File: src/rtl/count16_seq_checker_sat_counter.sv
// ---------------------------------------------------------------------------
// sat_counter
// Saturating up-counter with synchronous clear.
//   clk     : clock
//   reset   : synchronous, active-low reset
//   i_inc   : count one event
//   i_clr   : clear; clear together with inc yields 1 so the event survives
//   o_count : current value, sticks at all-ones
// ---------------------------------------------------------------------------
module sat_counter #(
  parameter int W = 8
) (
  input  logic         clk,
  input  logic         reset,
  input  logic         i_inc,
  input  logic         i_clr,
  output logic [W-1:0] o_count
);

  logic [W-1:0] r_count;

  always_ff @(posedge clk) begin
    if (!reset) begin
      r_count <= '0;
    end else if (i_clr) begin
      r_count <= W'(i_inc);
    end else if (i_inc && (r_count != '1)) begin
      r_count <= r_count + W'(1);
    end
  end

  assign o_count = r_count;

endmodule

File: config.mk
export PLATFORM = asap7
export DESIGN_NAME = sat_counter
export DESIGN_NICKNAME = d
export VERILOG_FILES = /design/src/rtl/count16_seq_checker_sat_counter.sv
export SDC_FILE = /design/constraint.sdc
export NUM_CORES = 1
export LEC_CHECK = 0
export BUFFER_PORTS_ARGS = -buffer_cell BUFx2_ASAP7_75t_R
export CAP_MARGIN = 20
export CORE_AREA = 1.5 1.5 5.6 5.8
export CORNER = BC
export CTS_CLUSTER_SIZE = 20
export DETAILED_ROUTE_END_ITERATION = 7
export DIE_AREA = 0 0 7.1 7.3
export PLACE_DENSITY = 0.64
export SLEW_MARGIN = 20
export SYNTH_ARGS = -nofsm -noshare
export SYNTH_HDL_FRONTEND = slang
export SYNTH_SLANG_ARGS = --single-unit
File: constraint.sdc
# times in ps, capacitances in fF
create_clock -name clk -period 145 [get_ports clk]
set_input_delay 7.25 -clock clk [delete_from_list [all_inputs] [get_ports clk]]
set_output_delay 7.25 -clock clk [all_outputs]
set_load 0.5 [all_outputs]
; ---- Yosys cells after proc, flatten, opt, wreduce, memory -nomap -nowiden
; Cells that the tools add are included.
; Widths: inputs -> output; s select.
[totals]
regBits = 8
out_inout_bits = 8
wordCells = 10
[op_classes]
n_addsub = 1
n_eq_ne = 1
muxes = 2
bitwise = 1
n_reduce_logical = 3
[ops]
columns = op, n
row1 = $add 8x1->8 const B, 1
row2 = $ne 8x8->1 const B, 1
row3 = $mux 1, 2
row4 = $reduce_bool 2->1, 1
row5 = $reduce_or 2->1, 1
row6 = $logic_and 1x1->1, 1
row7 = $not 1->1, 1

; ---- Logic depth before layout (Yosys ltp)
; Gate-level depths: netlist of run 1.
[depth]
ltp_word = 4
depth_mapped = 4
depth_no_buf = 4

; ---- Worst setup path after synthesis of run 1
; OpenSTA, ideal clock, no wires.
[synth_path]
kind = register to register
from = register r_count[0], in the netlist o_count[0]
to = register r_count[6], in the netlist o_count[6]
setup_ps = 15.2
arrival_time_ps = 144.7
required_time_ps = 129.8
slack_ps = -14.9
stages_incl_launch_ff = 5
path_cell_list = DFFHQNx1 > OR5x1 > OR3x2 > NAND2x1 > AND3x2
[synth_via]
elab_chain_cells = 2
word_cells_on_any_way = 3
classes_between = add/sub (1) / eq/ne (1) / reduce/logical (1)
[synth_rtl]
columns = item, line_no
row1 = from (decl), 20  ; logic [W-1:0] r_count;
row2 = from (signal assigned), 26  ; r_count <= W'(i_inc);
row3 = from (signal assigned), 28  ; r_count <= r_count + W'(1);
row4 = "parallel branches: the longest is 2 deep, another holds $add 8x1->8", --
; Several ways; the timed one is not identified.
; A chain may end at the register's enable or synchronous reset.

; ---- Worst setup path after layout of run 1
[layout_path]
from = register r_count[2], in the netlist o_count[2]
to = register r_count[6], in the netlist o_count[6]
; Same word-level chain as after synthesis.

==> key figures, run 1 <==
Run status
  • Outcome: finished, violations left
  • Failing checks: negative setup slack

Place
  • Pre-CTS setup slack: -4.15 ps
  • Placer Congestion: 0.502
  • PortBufs: 11
  • DP HPWL: 102 um

Routing
  • WL M2: 51 um
  • DRT iter0 DRCs: 12
  • Vias: 531
  • M4 wire len: 7 um
  • M3 WL: 57 um
  • TritonRoute pass-1 iters: 2
  • Per-cell routed wire length: 1.19 um
  • Final wirelength: 125 um
  • ANT nets after route: 0
  • Vias per std cell: 5.06
  • Post-route DRC violation count: 0

Worst setup path
  • Critical path arrival: 171 ps
  • Worst Path Max Fanout: 4
  • Origin of the critical flop-to-flop path: o_count[2]
  • Worst Setup Path Type: reg2reg
  • CP Capture Type: register
  • Worst EP required: 171 ps
  • Origin of the worst setup path: o_count[2]
  • Startpoint class of the critical path: register

Synth
  • Mapped Cells: 49
  • Most frequent cell after synthesis: INVx1
  • Net Count, Synth: 53
  • Top cells by area, synth: DFFHQNx1, INVx1, NOR2x1
  • Post-synth cell types: 18
  • Async SR Flop Fraction: 0%
  • YS warnings: 1
  • Cell Area, Synth: 5.92 um2
  • Synth area leader: DFFHQNx1
  • Post-synthesis sequential element count: 8
  • Seq/Total Area, Yosys: 39.4%
  • Main flop type after synthesis: DFFHQNx1
  • Area share of the largest cell type after synthesis: 39.4%
  • Commonest cells post-synth: INVx1, DFFHQNx1, NOR2x1
  • Synth Area per Inst: 0.121 um2

STA
  • Fin. max-slew vios: 0
  • Final Critical Period: 145 ps
  • FMAX: 6890 MHz
  • Period utilization: 100%
  • Final Hold Fails: 0
  • RSZ-0062 raised after global routing: yes
  • Final setup viols: 1
  • Slew @ Worst Pin: 43.2 ps
  • Setup TNS: -0.159 ps
  • Slew HR: 86.5%
  • Final setup margin: -0.159 ps
  • Worst Skew: 2.57 ps

Floorplanning
  • Starting Density: 36.1%
  • Die H: 7.30 um
  • # IOs: 12
  • FP Rows: 15
  • Total die area: 51.8 um2
  • Die span in x: 7.10 um
  • Core Area: 16.4 um2

Clock network
  • CTS root buf: BUFx2
  • Num CTS Buffers: 3
  • Clock-pin slew on the worst setup and hold paths: 13 ps
  • Clk sinks: 8
  • H-tree Lvls: 1
  • Clock Latency Late Sink: 28 ps
  • Clock Path Buffers: 2
  • CTS tree: built

Global route
  • GR Layer Usage M4: 1.38%
  • Vias in the first global route: 498
  • GRT Total Usage: 3.26%
  • Grt peak-use layer: M2
  • M2 usage: 6.68%
  • Total gr overflow: 0
  • Pin count of the biggest net entering global routing: 7
  • M3 Resource Use GR: 5.61%
  • First-pass GRT wire length: 206 um

Cells and area
  • Layout net count: 80
  • Share of layout cells above drive strength 1: 52.0%
  • Max FFs per register: 8
  • Area delta synth->final: 50.5%
  • Diode count: 0

Hold path
  • Hold wc startpoint: reset
  • HP Class: in2reg

Power
  • Leak Pwr: 6.03 nW
  • VDD IR max: 5.13 mV
  • PwrDens: 18900 mW/mm2

Flow run
  • Max-Cap Viols: 0
[cell usage in the layout, fill, tap and decap left out, drive strengths merged, types with 2 or more instances in the layout]
| master | netlist | layout |
|---|---|---|
| NOR2 | 4 | 4 |
| OR4 | 5 | 5 |
| OR3 | 3 | 3 |
| AND3 | 3 | 3 |
| AND2 | 2 | 2 |
| NAND2 | 2 | 2 |
| OA211 | 3 | 3 |
| DFFHQN | 8 | 8 |
| AO21 | 3 | 3 |
| BUF | 0 | 26 |
| INV | 11 | 11 |
[routing by layer]
| metal | share of wire [%] | vias up |
|---|---|---|
| M6 | 0 | 0 |
| M2 | 41 | 269 |
| M1 | - | 220 |
| M5 | 7.2 | 0 |
| M3 | 46 | 34 |
| M7 | 0 | - |
| M4 | 5.6 | 8 |
[final timing paths]
check                           slack (ps)  cells past startpoint          to
worst min register to register          51                      2  o_count[3]
worst max register to register        -0.2                      4  o_count[6]
worst max-delay path                  -0.2                      4  o_count[6]
worst min-delay path                     4                      3  o_count[0]
[cell type report]
type                       instances  area (um2)
fill                              87        7.49
multi-input combinational         30        3.16
sequential                         8        2.35
timing repair buffer              22        1.75
tap                               30       0.875
inverter                          11       0.481
clock buffer                       4       0.292
[stage by stage]
stage | power [mW] | utilization [%] | hold WS (ps) | cell area, um2 | std cells
after floorplan | 0.0968 | - | 6.71 | 5.93 | 49
after global placement | 0.104 | 51.2 | 21.3 | 8.40 | 99
after detailed placement | 0.104 | 51.2 | 21.6 | 8.40 | 99
after CTS | 0.169 | 53.8 | 3.58 | 8.82 | 104
after global routing | 0.173 | 54.3 | 3.78 | 8.91 | 105
final | 0.168 | 54.3 | 3.81 | 8.91 | 105
[cell families after synthesis]
group	count (synthesis)	share of synthesized area, %
buffers and inverters	11	8.13
DFF	8	39.4
AOI/OAI and AO/OA	9	17.5
xor gates and xnor gates	1	2.71
and+or+nand+nor	20	32.3
[worst max-delay path: stages (launching register included)]
cell and delay, ps:
DFFHQNx1 38, OR5x1 40, OR3x2 30, OR3x1 22, AND3x2 13
[power breakdown]
| group | switching (mW) | internal [mW] |
|---|---|---|
| clock network | 0.0297 | 0.0364 |
| registers | 0.000733 | 0.0846 |
| logic | 0.00818 | 0.00844 |
[repair_timing]
action / 4_1_cts / 5_1_grt
gates resized for setup: 1 / 0
pin swaps: 3 / 1
hold buffers: 1 / 0
hold endpoints to repair: 2 / 0
setup endpoints to repair: 2 / 5
setup buffers: 0 / 1
(Power assumes the default switching activity.)
==> run 2, diff against run 1 <==
==> constraint.sdc (replaced) <==
# times in ps, capacitances in fF
create_clock -name clk -period 120 [get_ports clk]
set_input_delay 6 -clock clk [delete_from_list [all_inputs] [get_ports clk]]
set_output_delay 6 -clock clk [all_outputs]
set_load 0.5 [all_outputs]
==> key figures, run 2 (synthesized netlist as in run 1, its figures left out) <==
Power
  • Power share of the clock group: 38.9%
  • Total power: 0.211 mW
  • P_sw: 0.0504 mW
  • Leak Pwr: 7.54 nW
  • Seq pwr share: 48.8%
  • PwrDens: 21300 mW/mm2
  • Sw Share: 23.9%
  • Int Pwr: 0.161 mW
  • Combinational share of power: 12.3%
  • VDD IR max: 5.28 mV

Place
  • DP HPWL: 103 um
  • Placer Congestion: 0.514
  • PortBufs: 11

Global route
  • First-pass GRT wire length: 220 um
  • Total gr overflow: 0
  • Vias in the first global route: 537
  • Pin count of the biggest net entering global routing: 6
  • GRT Total Usage: 3.63%

STA
  • Worst Skew: 2.45 ps
  • Final Hold Fails: 0
  • RSZ-0062 raised after global routing: yes
  • Fin. max-slew vios: 0
  • Slew HR: 92.1%
  • Period utilization: 125%
  • Final setup viols: 10
  • Final Critical Period: 150 ps
  • Slew @ Worst Pin: 25.2 ps
  • Final setup margin: -29.8 ps
  • Hold_ws: 3.09 ps
  • FMAX: 6680 MHz

Worst setup path
  • Worst Setup Path Type: reg2reg
  • Worst EP required: 143 ps
  • Critical-path top delay cell: DFFHQNx2
  • Worst Path Buf+Inv: 0
  • CP Capture Type: register
  • Worst Path Max Fanout: 4
  • CP Cell Sequence: OR5x1 > OR3x2 > OR3x1 > AND3x2
  • CP max stage delay: 43 ps
  • CP top delay family: simple AND/OR/NAND/NOR gates
  • Critical path arrival: 173 ps
  • Startpoint class of the critical path: register

Clock network
  • CTS tree: built
  • Clock Latency Late Sink: 29 ps
  • Clock Path Buffers: 2
  • Clk sinks: 8
  • H-tree Lvls: 1
  • CTS root buf: BUFx2
  • Num CTS Buffers: 3
  • Clock-pin slew on the worst setup and hold paths: 14 ps

Cells and area
  • Fillers: 98
  • Share of layout cells above drive strength 1: 61.9%
  • Layout net count: 89
  • Area delta synth->final: 67.3%
  • Most frequent cells in the layout: BUFx3, BUFx2, INVx1, DFFHQNx1, INVx2
  • Max FFs per register: 8
  • Diode count: 0
  • Commonest non-fill, non-tap cell in the layout: BUFx3

Routing
  • Vias: 589
  • Vias per std cell: 5.17
  • TritonRoute pass-1 iters: 2
  • Per-cell routed wire length: 1.20 um
  • DRT iter0 DRCs: 5
  • Post-route DRC violation count: 0
  • Final wirelength: 137 um
  • ANT nets after route: 0

Floorplanning
  • Die span in x: 7.10 um
  • FP Rows: 15
  • Die H: 7.30 um
  • Starting Density: 36.1%
  • Core Area: 16.4 um2
  • # IOs: 12
  • Total die area: 51.8 um2

Run status
  • Outcome: finished, violations left
  • Failing checks: negative setup slack

Flow run
  • Max-Cap Viols: 0

Hold path
  • HP Class: in2reg
run 2: layer usage:
layer	part of all wire (%)	wire (um)	vias up	GRT usage (%)
M2	39	54	309	7.03
M3	46	63	29	6.24
M5	8.0	11	0	3.39
M6	0	0	0	0
M1	-	-	238	-
M4	5.1	7	13	1.38
M7	0	0	-	0
run 2: final cells by class:
cell class / count / area, um2 / area share, %
Clock buffer: 4 / 0.292 / 2.95
Inverter: 11 / 0.539 / 5.45
Multi-Input combinational cell: 30 / 3.16 / 32.0
Sequential cell: 8 / 2.35 / 23.7
Tap cell: 30 / 0.875 / 8.84
Timing Repair Buffer: 31 / 2.68 / 27.1
run 2: what timing repair did:
| action | 4_1_cts | 5_1_grt |
|---|---|---|
| setup buffers | 1 | 5 |
| resized for setup | 7 | 6 |
| endpoints found under the setup margin | 10 | 13 |
| hold endpoints to repair | 3 | 1 |
| pin swaps | 5 | 7 |
| hold buffers | 1 | 1 |
run 2: worst min-delay path, stage by stage:
cell and delay [ps]:
BUFx2 13, AO21x1 13, AND3x1 11
run 2: final timing paths:
| path | from | endpoint | slack, ps | cells past startpoint |
|---|---|---|---|---|
| min reg2reg | o_count[5] | o_count[5] | 62 | 3 |
| min | i_inc | o_count[0] | 3 | 3 |
| max reg2reg | o_count[1] | o_count[6] | -30 | 4 |
| max | o_count[1] | o_count[6] | -30 | 4 |
run 2: through the flow:
step                      setup WS [ps]  cells  util, %  cell area (um2)  setup TNS (ps)
after detailed placement          -34.5    104     53.9             8.84            -198
after global placement            -33.1    104     53.9             8.84            -196
after global routing              -31.1    114     60.4             9.90            -215
after CTS                         -30.4    110     57.7             9.46            -176
after floorplan                   -37.3     49        -             5.93            -178
final                             -29.8    114     60.4             9.90            -189
run 2: power groups by stage:
stage	clock network, mW	logic (mW)	registers (mW)
5_1_grt	0.0867	0.0269	0.103
3_5_place_dp	0	0.0208	0.107
6_report	0.0821	0.0259	0.103
3_3_place_gp	0	0.0210	0.107
4_1_cts	0.0825	0.0250	0.103
2_1_floorplan	0	0.00970	0.107
==> run 3, diff against run 2 <==
--- a/config.mk
+++ b/config.mk
@@ -5,6 +5,7 @@
 export SDC_FILE = /design/constraint.sdc
 export NUM_CORES = 1
 export LEC_CHECK = 0
+export ABC_AREA = 1
 export BUFFER_PORTS_ARGS = -buffer_cell BUFx2_ASAP7_75t_R
 export CAP_MARGIN = 20
 export CORE_AREA = 1.5 1.5 5.6 5.8
@@ -12,7 +13,8 @@
 export CTS_CLUSTER_SIZE = 20
 export DETAILED_ROUTE_END_ITERATION = 7
 export DIE_AREA = 0 0 7.1 7.3
-export PLACE_DENSITY = 0.64
+export PLACE_DENSITY = 0.74
+export RECOVER_POWER = 100
 export SLEW_MARGIN = 20
 export SYNTH_ARGS = -nofsm -noshare
 export SYNTH_HDL_FRONTEND = slang
==> key figures, run 3 <==
Clock network
  • Clock-pin slew on the worst setup and hold paths: 12 ps
  • CTS root buf: BUFx2
  • Clock Path Buffers: 2
  • H-tree Lvls: 1
  • CTS tree: built
  • Clock Latency Late Sink: 28 ps
  • Num CTS Buffers: 3
  • Clk sinks: 8

Synth
  • YS warnings: 1
  • Commonest cells post-synth: INVx1, DFFHQNx1, NOR2x1
  • Main flop type after synthesis: DFFHQNx1
  • Async SR Flop Fraction: 0%
  • Area share of the largest cell type after synthesis: 31.7%
  • Cell Area, Synth: 7.36 um2
  • Net Count, Synth: 66
  • Top cells by area, synth: DFFHQNx1, OAI21x1, NOR2x1
  • Mapped Cells: 62
  • Post-synth cell types: 14
  • Synth area leader: DFFHQNx1
  • Seq/Total Area, Yosys: 31.7%
  • Synth Area per Inst: 0.119 um2
  • Most frequent cell after synthesis: INVx1
  • Post-synthesis sequential element count: 8

Global route
  • Pin count of the biggest net entering global routing: 7
  • Vias in the first global route: 608
  • GRT Total Usage: 3.89%
  • Total gr overflow: 0
  • First-pass GRT wire length: 245 um

Worst setup path
  • Worst Path Max Fanout: 4
  • Startpoint class of the critical path: register
  • Critical path arrival: 157 ps
  • Critical-path top delay cell: DFFHQNx1
  • CP Cell Sequence: NOR2x2 > AND2x4 > AOI21x1 > NAND2x2 > NAND2x2 > NOR2x2
  • Worst Path Buf+Inv: 0
  • CP max stage delay: 44 ps
  • CP Capture Type: register
  • CP top delay family: simple AND/OR/NAND/NOR gates
  • Worst EP required: 140 ps
  • Worst Setup Path Type: reg2reg

Cells and area
  • Fillers: 100
  • Final instance area: 11.1 um2
  • Share of layout cells above drive strength 1: 50.5%
  • Layout net count: 101
  • Diode count: 0
  • Most frequent cells in the layout: BUFx3, BUFx2, INVx1, NOR2x1, DFFHQNx1
  • Area of the multi-input gates: 4.55 um2
  • Area delta synth->final: 51.3%
  • Commonest non-fill, non-tap cell in the layout: BUFx3
  • Utilization after layout: 67.9%
  • Max FFs per register: 8
  • FF/Latch Area: 2.33 um2

Floorplanning
  • Total die area: 51.8 um2
  • FP Rows: 15
  • Core Area: 16.4 um2
  • Starting Density: 44.9%
  • # IOs: 12
  • Die H: 7.30 um
  • Die span in x: 7.10 um

STA
  • Worst Skew: 1.51 ps
  • Slew HR: 81.6%
  • Slew @ Worst Pin: 58.9 ps
  • Final setup viols: 8
  • Final Critical Period: 137 ps
  • Final Hold Fails: 0
  • Period utilization: 114%
  • RSZ-0062 raised after global routing: yes
  • Fin. max-slew vios: 0
  • FMAX: 7300 MHz
  • Final setup margin: -16.9 ps

Place
  • Pre-CTS setup slack: -24.5 ps
  • Post-DP Area: 10.1 um2
  • PortBufs: 11
  • Placer Congestion: 0.511
  • DP HPWL: 111 um

Power
  • PwrDens: 18400 mW/mm2
  • Leak Pwr: 7.37 nW
  • Total power: 0.205 mW
  • VDD IR max: 4.58 mV

Routing
  • Final wirelength: 134 um
  • Vias per std cell: 4.50
  • Vias: 563
  • Per-cell routed wire length: 1.07 um
  • TritonRoute pass-1 iters: 3
  • Post-route DRC violation count: 0
  • ANT nets after route: 0
  • DRT iter0 DRCs: 14

Hold path
  • HP Class: in2reg

Run status
  • Outcome: finished, violations left
  • Failing checks: negative setup slack

Flow run
  • Max-Cap Viols: 0
==> run 3: worst reg2reg max path, stage delays in order, from the launching register on <==
cell	delay [ps]
DFFHQNx1	44
NOR2x2	17
AND2x4	18
AOI21x1	16
NAND2x2	18
NAND2x2	9
NOR2x2	7
==> run 3: stage by stage <==
stage | cells | hold WS [ps] | TNS (ps)
after floorplan | 62 | 8.03 | -150
after global placement | 115 | 21.0 | -121
after detailed placement | 115 | 22.7 | -128
after CTS | 124 | 3.32 | -108
after global routing | 125 | 4.65 | -144
final | 125 | 3.52 | -105
==> run 3: per-layer routing <==
metal  GRT usage [%]  up-vias  routed length, um
M7                 0        -                  0
M6                 0        0                  0
M5              2.04        0                  4
M4              1.95        8                  8
M3              8.13       15                 68
M2              6.88      284                 53
M1                 -      256                  -
==> run 3: power by group <==
part	total (mW)	switching [mW]	internal, mW	leakage [nW]
sequential	0.104	0.00145	0.102	1.32
combinational	0.0323	0.0180	0.0143	5.92
clock	0.0691	0.0355	0.0335	0.130
total	0.205	0.0550	0.150	7.37
==> run 3: worst paths after layout <==
kind	cells after the start	slack, ps	endpoint	from
worst min register to register	2	48	o_count[7]	o_count[7]
worst max register to register	6	-17	o_count[3]	o_count[1]
worst min-delay path	4	4	o_count[0]	reset
worst max-delay path	6	-17	o_count[3]	o_count[1]
==> run 3: cell families (layout without fill, tap and decap cells) <==
logic type	Yosys count	count (layout)	synth area share [%]
flops	8	8	31.7
simple gates	23	23	34.1
buf+inv	15	48	8.91
compound gates	16	16	25.3
==> run 3: final cells by class <==
class	count	share of cell area, %
clock buffer	3	1.96
sequential	8	20.9
inverter	15	6.41
timing repair buffer	30	22.0
multi-input combinational	39	40.8
tap	30	7.85
==> run 3: what timing repair did <==
item | in CTS | in global routing
pin swaps | 12 | 6
setup buffers | 4 | 1
hold endpoints to repair | 1 | 0
hold buffers | 2 | 0
resized for setup | 5 | 3
setup endpoints to repair | 10 | 9
